$ cat config.mk
export PLATFORM = ihp-sg13g2
export DESIGN_NAME = if_fetch_stage
export DESIGN_NICKNAME = d
export VERILOG_FILES = /design/src/rtl/if_fetch_stage.sv
export SDC_FILE = /design/constraint.sdc
export NUM_CORES = 1
export LEC_CHECK = 0
export ABC_AREA = 1
export ABC_CLOCK_PERIOD_IN_PS = 6900
export BUFFER_PORTS_ARGS = -buffer_cell sg13g2_buf_1
export CAP_MARGIN = 20
export CELL_PAD_IN_SITES_DETAIL_PLACEMENT = 0
export CELL_PAD_IN_SITES_GLOBAL_PLACEMENT = 1
export CORE_AREA = 24 24 253 256
export CTS_CLUSTER_SIZE = 8
export DETAILED_ROUTE_END_ITERATION = 7
export DIE_AREA = 0 0 277 280
export PLACE_DENSITY_LB_ADDON = 0.1
export SYNTH_ARGS = -nofsm -noshare
export SYNTH_HDL_FRONTEND = slang
export SYNTH_SLANG_ARGS = --single-unit
$ cat constraint.sdc
create_clock -name clock -period 6.9 [get_ports clock]
set_clock_uncertainty 0.15 [all_clocks]
set_input_delay 1.38 -clock clock [delete_from_list [all_inputs] [get_ports clock]]
set_output_delay 1.38 -clock clock [all_outputs]
set_load 0.02 [all_outputs]
$ cat src/rtl/if_fetch_stage.sv
// ----------------------------------------------------------------------------
// if_fetch_stage
//   Instruction-fetch stage in front of the IF/ID pipeline register. Owns the
//   PC, issues req/ack fetches to instruction memory, parks a fetched word
//   while IF/ID is stalled, and discards the in-flight fetch when the stream
//   is redirected before its ack arrives.
//
// Parameters
//   RESET_PC        PC loaded on reset (word aligned)
// Ports
//   clock           clock, all state updates on posedge
//   reset           synchronous, active-high reset
//   stall           IF/ID must not accept a new instruction this cycle
//   redirect_valid  fetch stream redirected to redirect_pc
//   redirect_pc     new fetch address, bits [1:0] forced to zero
//   imem_req        fetch request, held with imem_addr stable until imem_ack
//   imem_addr       word-aligned fetch address
//   imem_ack        one-cycle pulse, imem_rdata valid
//   imem_rdata      fetched instruction word
//   instruction_o   instruction presented to IF/ID
//   pc_o            address of instruction_o
//   pc_inc_o        pc_o + 4 (modulo 2^64)
//   pc_branch_o     pc_o + sign-extended (instruction_o[25:0] << 2)
//   if_id_write     IF/ID write enable
//   if_id_flush     IF/ID flush (combinational copy of redirect_valid)
// ----------------------------------------------------------------------------
module if_fetch_stage #(
  parameter logic [63:0] RESET_PC = 64'h0
) (
  input  logic        clock,
  input  logic        reset,
  input  logic        stall,
  input  logic        redirect_valid,
  input  logic [63:0] redirect_pc,
  output logic        imem_req,
  output logic [63:0] imem_addr,
  input  logic        imem_ack,
  input  logic [31:0] imem_rdata,
  output logic [31:0] instruction_o,
  output logic [63:0] pc_o,
  output logic [63:0] pc_inc_o,
  output logic [63:0] pc_branch_o,
  output logic        if_id_write,
  output logic        if_id_flush
);

  typedef enum logic [1:0] {
    IDLE  = 2'd0,
    FETCH = 2'd1,
    HOLD  = 2'd2,
    DROP  = 2'd3
  } state_t;

  state_t      state;
  logic [63:0] pc;
  logic [31:0] hold_instr;
  logic [63:0] redir_q;

  logic [63:0] redirect_aligned;
  logic        fetch_valid;

  assign redirect_aligned = {redirect_pc[63:2], 2'b00};

  // Fetch sequencer: PC, state, parked instruction and pending redirect target.
  // Redirect is examined before stall in every state.
  always_ff @(posedge clock) begin
    if (reset) begin
      state      <= IDLE;
      pc         <= RESET_PC;
      hold_instr <= 32'h0;
      redir_q    <= 64'h0;
    end else begin
      case (state)
        IDLE: begin
          state <= FETCH;
        end
        FETCH: begin
          if (redirect_valid) begin
            if (imem_ack) begin
              // Word arrived in the redirect cycle: drop it, refetch at once.
              pc <= redirect_aligned;
            end else begin
              // Request still outstanding: address must stay stable until the ack.
              redir_q <= redirect_aligned;
              state   <= DROP;
            end
          end else if (imem_ack) begin
            if (stall) begin
              hold_instr <= imem_rdata;
              state      <= HOLD;
            end else begin
              pc <= pc + 64'd4;
            end
          end else begin
            state <= FETCH;
          end
        end
        HOLD: begin
          if (redirect_valid) begin
            pc    <= redirect_aligned;
            state <= FETCH;
          end else if (!stall) begin
            pc    <= pc + 64'd4;
            state <= FETCH;
          end else begin
            state <= HOLD;
          end
        end
        DROP: begin
          if (imem_ack) begin
            // A redirect coinciding with the ack is newer than redir_q.
            pc    <= redirect_valid ? redirect_aligned : redir_q;
            state <= FETCH;
          end else if (redirect_valid) begin
            redir_q <= redirect_aligned;
          end else begin
            state <= DROP;
          end
        end
        default: begin
          state <= IDLE;
        end
      endcase
    end
  end

  // Output decode: memory request, IF/ID payload and IF/ID control.
  always_comb begin
    imem_req      = 1'b0;
    instruction_o = 32'h0;
    fetch_valid   = 1'b0;
    case (state)
      FETCH: begin
        imem_req      = 1'b1;
        instruction_o = imem_rdata;
        fetch_valid   = imem_ack & ~redirect_valid;
      end
      HOLD: begin
        imem_req      = 1'b0;
        instruction_o = hold_instr;
        fetch_valid   = ~redirect_valid;
      end
      DROP: begin
        imem_req      = 1'b1;
        instruction_o = 32'h0;
        fetch_valid   = 1'b0;
      end
      default: begin
        imem_req      = 1'b0;
        instruction_o = 32'h0;
        fetch_valid   = 1'b0;
      end
    endcase
  end

  assign imem_addr   = pc;
  assign pc_o        = pc;
  assign pc_inc_o    = pc + 64'd4;
  assign pc_branch_o = pc + {{36{instruction_o[25]}}, instruction_o[25:0], 2'b00};
  assign if_id_write = fetch_valid & ~stall;
  assign if_id_flush = redirect_valid;

endmodule

**Word-level counts from Yosys, hierarchy flattened**

Index checks and enable logic that the tools add are counted.

- Reductions and logical operators: 8
- Bitwise logic cells: 4
- Equality and inequality tests: 11
- Add/subtract/negate cells: 2
- Mux-type cells: 24

Operators by type and width:

| cell | number |
|---|---|
| $mux W64 | 10 |
| $pmux W64 S3 | 1 |
| $pmux W64 S2 | 1 |
| $add A64 B3 Y64 const B | 1 |
| $add A64 B64 Y64 | 1 |
| $pmux W32 S2 | 1 |
| $mux W2 | 8 |
| $ne A2 B2 Y1 const B | 5 |
| $ne A3 B3 Y1 const B | 3 |
| $pmux W2 S4 | 1 |
| $reduce_and A4 Y1 | 2 |
| $reduce_and A3 Y1 | 2 |
| $eq A2 B2 Y1 const B | 2 |
| $reduce_bool A3 Y1 | 1 |
| $and A1 B1 Y1 | 2 |
| $eq A2 B1 Y1 const B | 1 |
| $logic_not A2 Y1 | 1 |
| $not A1 Y1 | 2 |
| $pmux W1 S2 | 1 |
| $reduce_bool A2 Y1 | 1 |
| $reduce_or A2 Y1 | 1 |
| $mux W1 | 1 |

- Output and inout bits: 291
- Flip-flop bits (word level): 162
- Logic and storage cells: 53

**Longest topological paths before layout**

Gate-level depths: netlist of run 1.

- Word-level depth: 5
- Gate-level depth with buffers: 47

**Worst setup path before layout of run 1**

No wires, ideal clock.

- Kind: input to output
- Start: input imem_rdata[1]
- End: output pc_branch_o[59]
- Path buffers: 0
- Path slack: 1.514 ns
- Arrival: 3.856 ns
- Data required time: 5.370 ns
- Stages: 41
- Cells stage by stage: nand3_1 > nand2_1 > nand2_1 > inv_1 > a21oi_1 > nand2_1 > nand3_1 > nand2_1 > nand3_1 > nand2_1 > nand3_1 > nand2_1 > nand2_1 > nand2_1 > nand2_1 > nand2_1 > nand2_1 > nand2_1 > [... 5 more ...] > nand2_1 > nand2_1 > nand2_1 > nand2_1 > nand2_1 > nand2_1 > nand2_1 > nand2_1 > nand2_1 > nand2_1 > nand2_1 > nand2_1 > nand2_1 > nand2_1 > nand2_1 > nand2_1 > nand2_1 > xnor2_1

- Longest elaborated chain between the ends: 2

Ends and longest elaborated chain:

| element | line | RTL |
|---|---|---|
| start, declared | 38 | `input logic [31:0] imem_rdata,` |
| $pmux W32 S2 | 132 | `case (state)` |
| via instruction_o[1] | 39 | `output logic [31:0] instruction_o,` |
| $add A64 B64 Y64 | 159 | `assign pc_branch_o = pc + {{36{instruction_o[25]}}, instruction_o[25:0], 2'b00};` |
| end, declared | 42 | `output logic [63:0] pc_branch_o,` |

The timed path passes the listed nets, and every way through them passes these cells.

**Final worst setup path of run 1**

- Start: input imem_rdata[1]
- End: output pc_branch_o[61]

- Longest elaborated chain between the ends: 2

Ends and longest elaborated chain:

| element | line |
|---|---|
| $pmux W32 S2 | 132 |
| $add A64 B64 Y64 | 159 |

No other way between the ends.

==> results of run 1 <==
[flip-flops by register name, summed over array words and instances, names as in the netlist]
signal and cells:
hold_instr 32, state 2, redir_q 64, imem_addr 64
[routing by layer]
layer	up-vias	part of all wire, %	global-route usage [%]
Metal1	6987	-	-
Metal2	5797	51	24.26
Metal3	170	48	17.62
Metal4	0	1.4	0.005600
Metal5	-	0	0
[how the worst max path moves through the flow]
stage / end / slack [ns]
2_1_floorplan: pc_branch_o[59] / 1.51
3_3_place_gp: pc_branch_o[61] / 0.69
3_5_place_dp: pc_branch_o[57] / 0.67
4_1_cts: pc_branch_o[61] / 0.66
5_1_grt: pc_branch_o[61] / 0.22
6_report: pc_branch_o[61] / 0.64
[area by class of cell]
class / count / area, µm² / share of cell area, %
clock buffers: 49 / 1504 / 5.454
clock inverters: 2 / 10.89 / 0.03948
inverters: 321 / 1765 / 6.402
multi-input cells: 1199 / 11520 / 41.77
flip-flops and latches: 162 / 7936 / 28.78
tie cells: 162 / 1176 / 4.263
repair buffers: 505 / 3665 / 13.29
[through the flow]
step	total power [W]	hold slack (ns)	instance area [µm²]	std cells	worst slack [ns]
detailed placement	0.001897	0.1215	26060	2349	0.6681
global route	0.003019	0.1479	27580	2400	0.2173
finish	0.002900	0.1308	27580	2400	0.6407
global placement	0.001891	0.1215	26060	2349	0.6930
CTS	0.002916	0.1305	27580	2400	0.6577
floorplan	0.001728	0.1089	23940	2036	1.514
[synthesized netlist by cell type, types with 3 or more instances]
library cell | instances | area [µm²]
nand2_2 | 15 | 163.3
nand3_1 | 34 | 308.4
a22oi_1 | 25 | 271.2
buf_1 | 173 | 1256
nor4_2 | 7 | 152.4
nand4_1 | 3 | 32.66
inv_2 | 4 | 29.03
a21oi_1 | 236 | 2141
nor3_1 | 14 | 127.0
o21ai_1 | 173 | 1569
dfrbpq_1 | 162 | 7936
nand2_1 | 246 | 1785
nor3_2 | 5 | 81.65
buf_2 | 11 | 99.79
xor2_1 | 6 | 87.09
nor4_1 | 3 | 32.66
nor2_1 | 163 | 1183
xnor2_1 | 130 | 1887
a221oi_1 | 70 | 1016
and2_1 | 6 | 54.43
nor2b_1 | 18 | 163.3
inv_1 | 315 | 1715
nor2_2 | 9 | 97.98
buf_8 | 5 | 117.9
nand2b_1 | 28 | 254.0
[cell families after synthesis]
group,Yosys count
AO/OA/AOI/OAI,508
XOR/XNOR,136
buffers and inverters,513
flip-flops,162
other,1
AND/OR/NAND/NOR,555
[worst max-delay path, delay by kind of cell]
family / cells / cell delay [ns]
buffers and inverters: 4 / 0.29
and+or+nand+nor: 35 / 2.59
AOI/OAI and AO/OA: 3 / 0.45
[power by group]
part	switching [W]	internal (W)
clock network	0.000328	0.000689
logic	0.000350	0.000154
registers	0.0000364	0.00134
total	0.000714	0.00218
==> results.txt, run 1 <==
----------------------------------------------------
[Run status]
  Status ... finished with violations
  Violations in the final reports ... fanout limit

[Logic synthesis]
  Post-synthesis simple-gate area fraction ... between 10% and 20%
  Unique cell type count in the Yosys netlist ... 34
  Syn Std Cell Area ... about 23000 µm²
  Main combinational cell family by area after synthesis ... compound AO/OA/AOI/OAI gates
  Mux share of post-synthesis cell area ... 0%
  Post-synthesis xor/xnor area fraction ... 8.668%
  Synthesized-area fraction occupied by ao, oa, aoi and oai cells ... 22.18%
  Count of synthesis-stage warnings from yosys ... 1
  Avg Synthesized Cell Area ... 12.15 µm²
  Sequential area share after synthesis ... approximately a third
  Post-Synthesis Cells ... 1875
  #FFs+latches synth ... 162
  Primary flip-flop cell chosen by synthesis mapping ... dfrbpq_1

[Die]
  Initial Utilization ... 43.86%
  Area of the core ... between 50000 and 60000 µm²
  Count of pins on the block boundary ... around 390
  Well-Tap Cells ... 0
  Num rows ... 60
  Floorplan die area ... approximately 78000 µm²
  Overall die width ... approximately 280 µm
  Die extent in y ... roughly 280 µm

[Detailed routing]
  Total wire length ... ~63 mm
  DRC violation count after routing ... 0
  Vias/cell ... between 5 and 6
  Metal2 Wirelength ... around 32 mm
  Number of vias in the routed layout ... 12.95k
  Remaining antenna violation count after routing ... 0
  Length of routed Metal4 wiring ... 857 µm
  First-iteration detailed-routing DRC count ... between 500 and 600
  DR WL Metal3 ... between 20 and 30 mm
  Detailed-router iteration count before antenna repair ... 4
  Routed length per instance ... approximately 26 µm

[Setup path]
  Highest net fanout along the worst path ... 3
  Worst setup path startpoint ... imem_rdata[1]
  Most used cell, CP ... nand2_1
  Maximum cell stage delay along the critical path ... 0.22 ns
  Standard cell with the maximum stage delay on the critical path ... o21ai_1
  WP data arrival ... between 4 and 5 ns
  Flop2flop setup slack ... ~2.6 ns
  Path type of the worst setup path ... input pin to output port
  Req. time, crit path ... around 5.4 ns
  Startpoint types ... input pin
  Worst flop-to-flop path startpoint ... imem_addr[2]
  Depth of the most critical reg-to-reg path ... 22
  Critical path endpoint category ... output port
  Capture point of the worst reg-to-reg path ... imem_addr[63]

[Finish]
  Layout Nets ... about 2.5k
  Fraction of layout cells with a size suffix above 1 ... roughly 4.0%
  Commonest non-fill, non-tap cells in the layout ... buf_1 (505), inv_1 (317), nand2_1 (246)
  Most common cell after layout, fill and taps aside ... buf_1
  Number of fillers in the final layout ... 3242
  Antenna diode count ... 0
  Fin util ... between 50% and 60%
  Area Overhead vs Synth ... 21.08%

[Clocking]
  Count of cells resized by post-cts repair ... 0
  TritonCTS clock tree ... done
  CTS Hold Buffers Added ... 0
  Post-CTS setup buffer count ... 0
  Clock transition time at the flip-flop clock pins of the worst setup and hold paths ... 0.03 ns
  Root Driver ... buf_8
  Number of buffers added by the clock tree synthesis step ... between 40 and 50
  Largest buffer count on any clock path ... 3
  Count of clock tree sinks ... about 160
  Clk Latency, worst-skew pair ... roughly 0.38 ns
  Total number of H-tree levels ... 5

[Timing]
  # setup viols final ... 0
  Number of failing hold endpoints at the final stage ... 0
  Crit share post-route ... a little over 90%
  Summed negative setup slack over all endpoints ... 0 ns
  Pins over their fanout limit ... 1
  Slew at the pin closest to its max-slew limit ... around 0.3 ns
  Achievable Freq ... between 150 and 200 MHz
  Count of final max-slew check failures ... 0
  Max-Slew Margin vs Limit ... between 80% and 90%
  Unrepaired setup endpoints after global routing ... no
  Post-route minimum period ... about 6.3 ns

[Place]
  Placer's final routability congestion estimate ... ~0.61
  Estimated wirelength of the detail-placed design ... between 50 and 60 mm
  Port Buffer Count ... slightly below 400

[Global route]
  Vias in the first global route ... 13.18k
  Wire length of the first global-routing pass ... roughly 92 mm
  GR Overflow Total ... 0
  Overall Global Routing Usage ... between 10% and 20%
  Largest net degree at the start of global routing ... 17
  Antenna violations before repair ... 0

[Power and ir drop]
  Power density over the cells ... about 110 nW/µm²
  Leakage power ... between 1500 and 2000 nW
  Worst IR Drop VDD ... 3.173 mV

[Flow run]
  Number of max-cap violations ... 0

[Worst hold path]
  Min-Delay Path Class ... register to register
  Min-delay src ... redir_q[0]
  Worst hold path endpoint ... redir_q[0]
  Worst hold path stage count ... 2

----------------------------------------------------
No activity file was read; power rests on OpenSTA's default activity.
==> run 2, diff against run 1 <==
- ABC_AREA: 1 -> default
- CORE_AREA: 24 24 253 256 -> 24 24 262 265
- DIE_AREA: 0 0 277 280 -> 0 0 286 289
- PLACE_DENSITY: default -> 0.95
- PLACE_DENSITY_LB_ADDON: 0.1 -> default
==> results.txt, run 2 <==
----------------------------------------------------
[Timing]
  Pins over their fanout limit ... 1 (unchanged)
  Count of final max-slew check failures ... 0 (unchanged)
  Post-route minimum period ... 5.710 ns (-0.5491 ns)
  Unrepaired setup endpoints after global routing ... no
  Slew at the pin closest to its max-slew limit ... 0.6125 ns (+0.3123 ns)
  Final Worst Setup Slack ... 1.190 ns (+0.5491 ns)
  Max-Slew Margin vs Limit ... 75.57% (-12 points)
  # setup viols final ... 0 (unchanged)
  Summed negative setup slack over all endpoints ... 0 ns (unchanged)
  Number of failing hold endpoints at the final stage ... 0 (unchanged)
  Crit share post-route ... 82.76% (-8.0 points)
  Achievable Freq ... 175.1 MHz (+9.6%)

[Global route]
  GR Overflow Total ... 0 (unchanged)
  Vias in the first global route ... 14.60k (+11%)
  Largest net degree at the start of global routing ... 17 (unchanged)
  Wire length of the first global-routing pass ... 109.2 mm (+18%)
  Overall Global Routing Usage ... 11.46% (+1.2 points)
  Antenna violations before repair ... 0 (unchanged)

[Detailed routing]
  Total wire length ... 74.56 mm (+19%)
  DRC violation count after routing ... 0 (unchanged)
  Vias/cell ... 6.126 (+14%)
  Routed length per instance ... 30.51 µm (+17%)
  Detailed-router iteration count before antenna repair ... 7 (+3)
  DR WL Metal3 ... 34.54 mm (+16%)
  First-iteration detailed-routing DRC count ... 1302 (+120%)
  Metal2 Wirelength ... 36.48 mm (+14%)
  Length of routed Metal4 wiring ... 3.445 mm (+300%)
  Remaining antenna violation count after routing ... 0 (unchanged)
  Number of vias in the routed layout ... 14.97k (+16%)

[Die]
  Initial Utilization ... 44.42% (+0.56 points)
  Floorplan die area ... 82650 µm² (+6.6%)
  Num rows ... 63 (+5.0%)
  Count of pins on the block boundary ... 392 (unchanged)
  Area of the core ... 56580 µm² (+9.0%)
  Die extent in y ... 289 µm (+3.2%)
  Overall die width ... 286 µm (+3.2%)
  Well-Tap Cells ... 0 (unchanged)

[Place]
  Port Buffer Count ... 389 (unchanged)
  Estimated wirelength of the detail-placed design ... 62.83 mm (+18%)
  Setup Slack @ Placement ... 1.226 ns (+0.5583 ns)
  Placer's final routability congestion estimate ... 0.5985 (-1.7%)

[Finish]
  Number of fillers in the final layout ... 3447 (+6.3%)
  Fraction of layout cells with a size suffix above 1 ... 2.864% (-1.1 points)
  Commonest non-fill, non-tap cells in the layout ... buf_1 (567), nand2_1 (308), a21oi_1 (209)
  Antenna diode count ... 0 (unchanged)
  Area Overhead vs Synth ... 15.41%
  Layout Nets ... 2545 (+1.8%)
  Most common cell after layout, fill and taps aside ... buf_1

[Logic synthesis]
  Syn Std Cell Area ... 25130 µm² (+10%)
  Sequential area share after synthesis ... 31.58% (-3.3 points)
  Primary flip-flop cell chosen by synthesis mapping ... dfrbpq_1
  Library cell with the highest instance count after synthesis ... nand2_1
  Count of synthesis-stage warnings from yosys ... 1 (unchanged)
  Post-Synthesis Cells ... 1988 (+6.0%)
  #FFs+latches synth ... 162 (unchanged)
  Most frequent cells after synthesis ... nand2_1 (308), buf_1 (240), a21oi_1 (209)
  Post-synth top area cell ... dfrbpq_1
  Leading cell types by total area after synthesis ... dfrbpq_1 (32%), nand2_1 (8.9%), a21oi_1 (7.5%), xnor2_1 (7.0%), buf_1 (6.9%)
  Unique cell type count in the Yosys netlist ... 39 (+15%)
  Avg Synthesized Cell Area ... 12.64 µm² (+4.1%)
  Portion of synthesized cell area occupied by the leading cell type ... 31.58% (-3.3 points)

[Clocking]
  Number of buffers added by the clock tree synthesis step ... 49 (unchanged)
  Root Driver ... buf_8
  CTS Hold Buffers Added ... 0 (unchanged)
  Clk Latency, worst-skew pair ... 0.38 ns (about the same)
  Count of cells resized by post-cts repair ... 0 (unchanged)
  TritonCTS clock tree ... done
  Clock transition time at the flip-flop clock pins of the worst setup and hold paths ... 0.03 ns (about the same)
  Count of clock tree sinks ... 162 (unchanged)
  Post-CTS setup buffer count ... 0 (unchanged)
  Largest buffer count on any clock path ... 3 (unchanged)
  Total number of H-tree levels ... 5 (unchanged)

[Run status]
  Violations in the final reports ... fanout limit
  Status ... finished with violations

[Worst hold path]
  Min-Delay Path Class ... register to register

[Power and ir drop]
  Leakage power ... 1830 nW (+14%)
  Worst IR Drop VDD ... 4.594 mV (+45%)
  Power density over the cells ... 97.50 nW/µm² (-7.3%)

[Setup path]
  WP data arrival ... 4.18 ns (-0.55 ns)
  Startpoint types ... input pin
  Highest net fanout along the worst path ... 8 (+5)
  Path type of the worst setup path ... input pin to output port
  Critical path endpoint category ... output port
  Req. time, crit path ... 5.37 ns (about the same)

[Flow run]
  Number of max-cap violations ... 0 (unchanged)

----------------------------------------------------
==> run 2: cell count changes after synthesis, sizes merged, moves of 39 or more <==
| cell | previous run | this run |
|---|---|---|
| buf | 192 | 323 |
| a221oi | 70 | 31 |
| nand3b | 0 | 44 |
| nor3 | 19 | 66 |
| inv | 321 | 78 |
| nand2 | 261 | 309 |
==> run 2: final timing paths <==
check                    end  slack, ns  cells past startpoint           from
max          pc_branch_o[63]       1.19                     15  imem_rdata[3]
min               redir_q[0]       0.13                      1     redir_q[0]
max reg2reg    imem_addr[40]       3.59                     14   imem_addr[3]
min reg2reg       redir_q[0]       0.13                      1     redir_q[0]
==> run 2: power by group <==
| group | switching (W) | total [W] | internal [W] |
|---|---|---|---|
| clock network | 0.000333 | 0.00102 | 0.000689 |
| logic | 0.000314 | 0.000461 | 0.000147 |
| registers | 0.0000267 | 0.00134 | 0.00132 |
==> run 2: kinds of logic after synthesis <==
logic type	count (synthesis)	synth area share (%)
flops	162	31.58
xor+xnor	133	7.681
buf+inv	401	13.33
simple gates	815	28.14
other cells	1	0.02888
mux	15	1.083
compound gates	461	18.16
==> run 2: layout make-up <==
cell class / count / area (µm²) / area share [%]
clock buffers: 49 / 1504 / 5.185
tie cells: 162 / 1176 / 4.053
clock inverters: 2 / 10.89 / 0.03753
repair buffers: 567 / 4115 / 14.19
inverters: 78 / 426.4 / 1.470
flip-flops and latches: 162 / 7936 / 27.36
multi-input cells: 1424 / 13840 / 47.71
==> run 2: critical path, cell delays in order <==
cell and delay [ns]:
buf_1 0.07, nand3b_1 0.14, and3_1 0.14, or4_1 0.20
a21o_1 0.16, a221oi_1 0.44, or2_2 0.23, o21ai_1 0.11
a221oi_1 0.16, buf_1 0.21, and4_1 0.23, and4_1 0.25
a22oi_1 0.20, xnor2_1 0.14, buf_1 0.12
==> run 2: metrics by stage <==
step	hold slack, ns	std cells	cell area [µm²]	total power, W	util, %
floorplan	0.1049	2149	26300	0.001673	-
global placement	0.1167	2393	27490	0.001804	48.59
detailed placement	0.1163	2393	27490	0.001812	48.59
finish	0.1291	2444	29010	0.002828	51.27
CTS	0.1239	2444	29010	0.002827	51.27
global route	0.1316	2444	29010	0.002922	51.27
==> run 2: layer usage <==
metal / up-vias / global-route usage, % / share of wire (%)
Metal1: 7431 / - / -
Metal2: 6957 / 27.31 / 49
Metal3: 577 / 19.10 / 46
Metal4: 8 / 0.1587 / 4.6
Metal5: - / 0 / 0.13
==> run 3, diff against run 2 <==
- ABC_CLOCK_PERIOD_IN_PS: 6900 -> 4800
- CORE_AREA: 24 24 262 265 -> 24 24 283 286
- DIE_AREA: 0 0 286 289 -> 0 0 307 310
- PLACE_DENSITY: 0.95 -> 0.86
- clock period: 6.9 -> 4.8 ns (I/O delays scaled with it)
==> results.txt, run 3 (synthesized netlist as in run 2, its figures left out) <==
----------------------------------------------------
[Global route]
  Antenna violations before repair ... 0 (unchanged)
  Largest net degree at the start of global routing ... 17 (unchanged)
  Overall Global Routing Usage ... 10.64% (-0.83 points)
  Vias in the first global route ... 15.02k (+2.9%)
  GR Overflow Total ... 0 (unchanged)
  Wire length of the first global-routing pass ... 114.8 mm (+5.1%)

[Timing]
  Crit share post-route ... between 90 and 100%
  Number of failing hold endpoints at the final stage ... 0 (unchanged)
  Pins over their fanout limit ... 1 (unchanged)
  Summed negative setup slack over all endpoints ... 0 ns (unchanged)
  Achievable Freq ... 219.0 MHz
  Max-Slew Margin vs Limit ... 73.27% (-2.3 points)
  Count of final max-slew check failures ... 0 (unchanged)
  Slew at the pin closest to its max-slew limit ... 0.6702 ns (+0.05776 ns)
  Post-route minimum period ... about 4.6 ns
  # setup viols final ... 0 (unchanged)
  Unrepaired setup endpoints after global routing ... yes

[Worst hold path]
  Worst hold path endpoint ... redir_q[0]
  Worst hold path stage count ... 1 (unchanged)
  Min-delay src ... redir_q[0]
  Min-Delay Path Class ... register to register

[Setup path]
  Worst setup path startpoint ... state[0]
  CP cell instances ... buf_1, buf_1, buf_1, nand3b_1, buf_1, a21o_1, nand4_1, o21ai_1, o21ai_1, nor3_1, a21oi_1, a221oi_1, buf_2, and4_1, and4_1, buf_1, a22oi_1, xnor2_1, buf_1
  WP data arrival ... 3.46 ns (-0.72 ns)
  Worst flop-to-flop path startpoint ... imem_addr[7]
  Capture point of the worst reg-to-reg path ... imem_addr[39]
  Highest net fanout along the worst path ... 8 (unchanged)
  Req. time, crit path ... 3.69 ns (-1.68 ns)
  Family with the most delay on the worst path ... buffers and inverters
  Buffers and inverters on the worst path ... 7 (+4)
  Most used cell, CP ... buf_1
  Critical path endpoint category ... output port
  Maximum cell stage delay along the critical path ... 0.24 ns (-0.20 ns)
  Depth of the most critical reg-to-reg path ... 13 (-1)
  Path type of the worst setup path ... register to output port
  Startpoint types ... register
  Flop2flop setup slack ... 1.73 ns (-1.86 ns)
  Standard cell with the maximum stage delay on the critical path ... dfrbpq_1

[Detailed routing]
  First-iteration detailed-routing DRC count ... 1272 (-2.3%)
  Number of vias in the routed layout ... 15.28k (+2.1%)
  Length of routed Metal4 wiring ... 4.158 mm (+21%)
  DR WL Metal3 ... 36.34 mm (+5.2%)
  Metal2 Wirelength ... 38.44 mm (+5.4%)
  DRC violation count after routing ... 0 (unchanged)
  Routed length per instance ... 31.96 µm (+4.7%)
  Detailed-router iteration count before antenna repair ... 5 (-2)
  Total wire length ... 79.03 mm (+6.0%)
  Vias/cell ... 6.179 (+0.86%)
  Remaining antenna violation count after routing ... 0 (unchanged)

[Flow run]
  Number of max-cap violations ... 0 (unchanged)

[Power and ir drop]
  Leakage power ... 2425 nW (+33%)
  Pwr Total ... 0.004080 W (+44%)
  Worst IR Drop VDD ... 5.582 mV (+22%)
  Power density over the cells ... 139.3 nW/µm² (+43%)

[Die]
  Num rows ... 68 (+7.9%)
  Floorplan die area ... 95170 µm² (+15%)
  Overall die width ... 307 µm (+7.3%)
  Die extent in y ... 310 µm (+7.3%)
  Count of pins on the block boundary ... 392 (unchanged)
  Initial Utilization ... 37.80% (-6.6 points)
  Well-Tap Cells ... 0 (unchanged)
  Area of the core ... 66500 µm² (+18%)

[Clocking]
  Root Driver ... buf_8
  Clock transition time at the flip-flop clock pins of the worst setup and hold paths ... 0.03 ns (about the same)
  Clk Latency, worst-skew pair ... 0.38 ns (about the same)
  Number of buffers added by the clock tree synthesis step ... 49 (unchanged)
  Largest buffer count on any clock path ... 3 (unchanged)
  TritonCTS clock tree ... done
  Count of clock tree sinks ... 162 (unchanged)
  Total number of H-tree levels ... 5 (unchanged)

[Finish]
  Number of fillers in the final layout ... 4260 (+24%)
  Most common cell after layout, fill and taps aside ... buf_1
  Commonest non-fill, non-tap cells in the layout ... buf_1 (587), nand2_1 (307), a21oi_1 (207)
  Sequential standard cell area ... 7936 µm² (unchanged)
  Area Overhead vs Synth ... 16.49%
  Layout Nets ... 2574 (+1.1%)
  Cell area after layout ... 29280 µm² (+0.94%)
  Antenna diode count ... 0 (unchanged)
  Area taken by multi-input logic gates ... 13850 µm² (+0.10%)
  Fraction of layout cells with a size suffix above 1 ... 3.316% (+0.45 points)

[Run status]
  Status ... finished with violations
  Violations in the final reports ... fanout limit

[Place]
  Estimated wirelength of the detail-placed design ... 66.41 mm (+5.7%)
  Port Buffer Count ... 389 (unchanged)
  Post-placement cell area ... 27620 µm² (+0.46%)
  Placer's final routability congestion estimate ... 0.5825 (-2.7%)

----------------------------------------------------
-- run 3: cell count changes in the layout (fill, tap and decap cells not counted), sizes merged --
cell  delta
buf     +29
-- run 3: repair_timing --
item / in CTS / in global routing
hold buffers: 0 / 0
gates resized for setup: 0 / 5
setup endpoints to repair: 0 / 29
setup buffers: 0 / 13
-- run 3: how the worst max path moves through the flow --
stage,cells past startpoint,to
final,19,pc_branch_o[59]
after global routing,19,pc_branch_o[59]
after CTS,19,pc_branch_o[59]
after detailed placement,16,pc_branch_o[59]
after global placement,14,pc_branch_o[58]
after floorplan,17,pc_branch_o[47]
-- run 3: where the power goes --
part	total, W	internal, W	switching (W)
Sequential	0.00193	0.00189	0.0000390
Combinational	0.000677	0.000214	0.000463
Clock	0.00147	0.000990	0.000478
Total	0.00408	0.00310	0.000980
-- run 3: layout make-up --
cell class	count	share of cell area, %
tie	162	4.015
multi-input combinational	1424	47.32
timing repair buffer	596	14.93
clock inverter	2	0.03718
sequential	162	27.10
clock buffer	49	5.137
inverter	78	1.456
-- run 3: per-stage QoR --
stage                     util (%)  worst slack (ns)  instances  hold slack [ns]
after global placement       41.53            0.2224       2409           0.1145
after global routing         44.03          -0.01267       2473           0.1394
after floorplan                  -            0.8237       2149           0.1049
final                        44.03            0.2337       2473           0.1348
after detailed placement     41.53            0.2306       2409           0.1206
after CTS                    43.81            0.1396       2460           0.1296
-- run 3: metal layers --
| metal | track usage [%] | part of all wire, % |
|---|---|---|
| Metal5 | 0 | 0.11 |
| Metal3 | 17.43 | 46 |
| Metal4 | 0.4997 | 5.3 |
| Metal2 | 25.37 | 49 |
-- run 3: worst reg2reg max path: cells and delay by family, from the launching register on --
family          cells  stage delay [ns]
simple gates        9             1.76
compound gates      2             0.33
buf+inv             2             0.48
flops               1             0.21
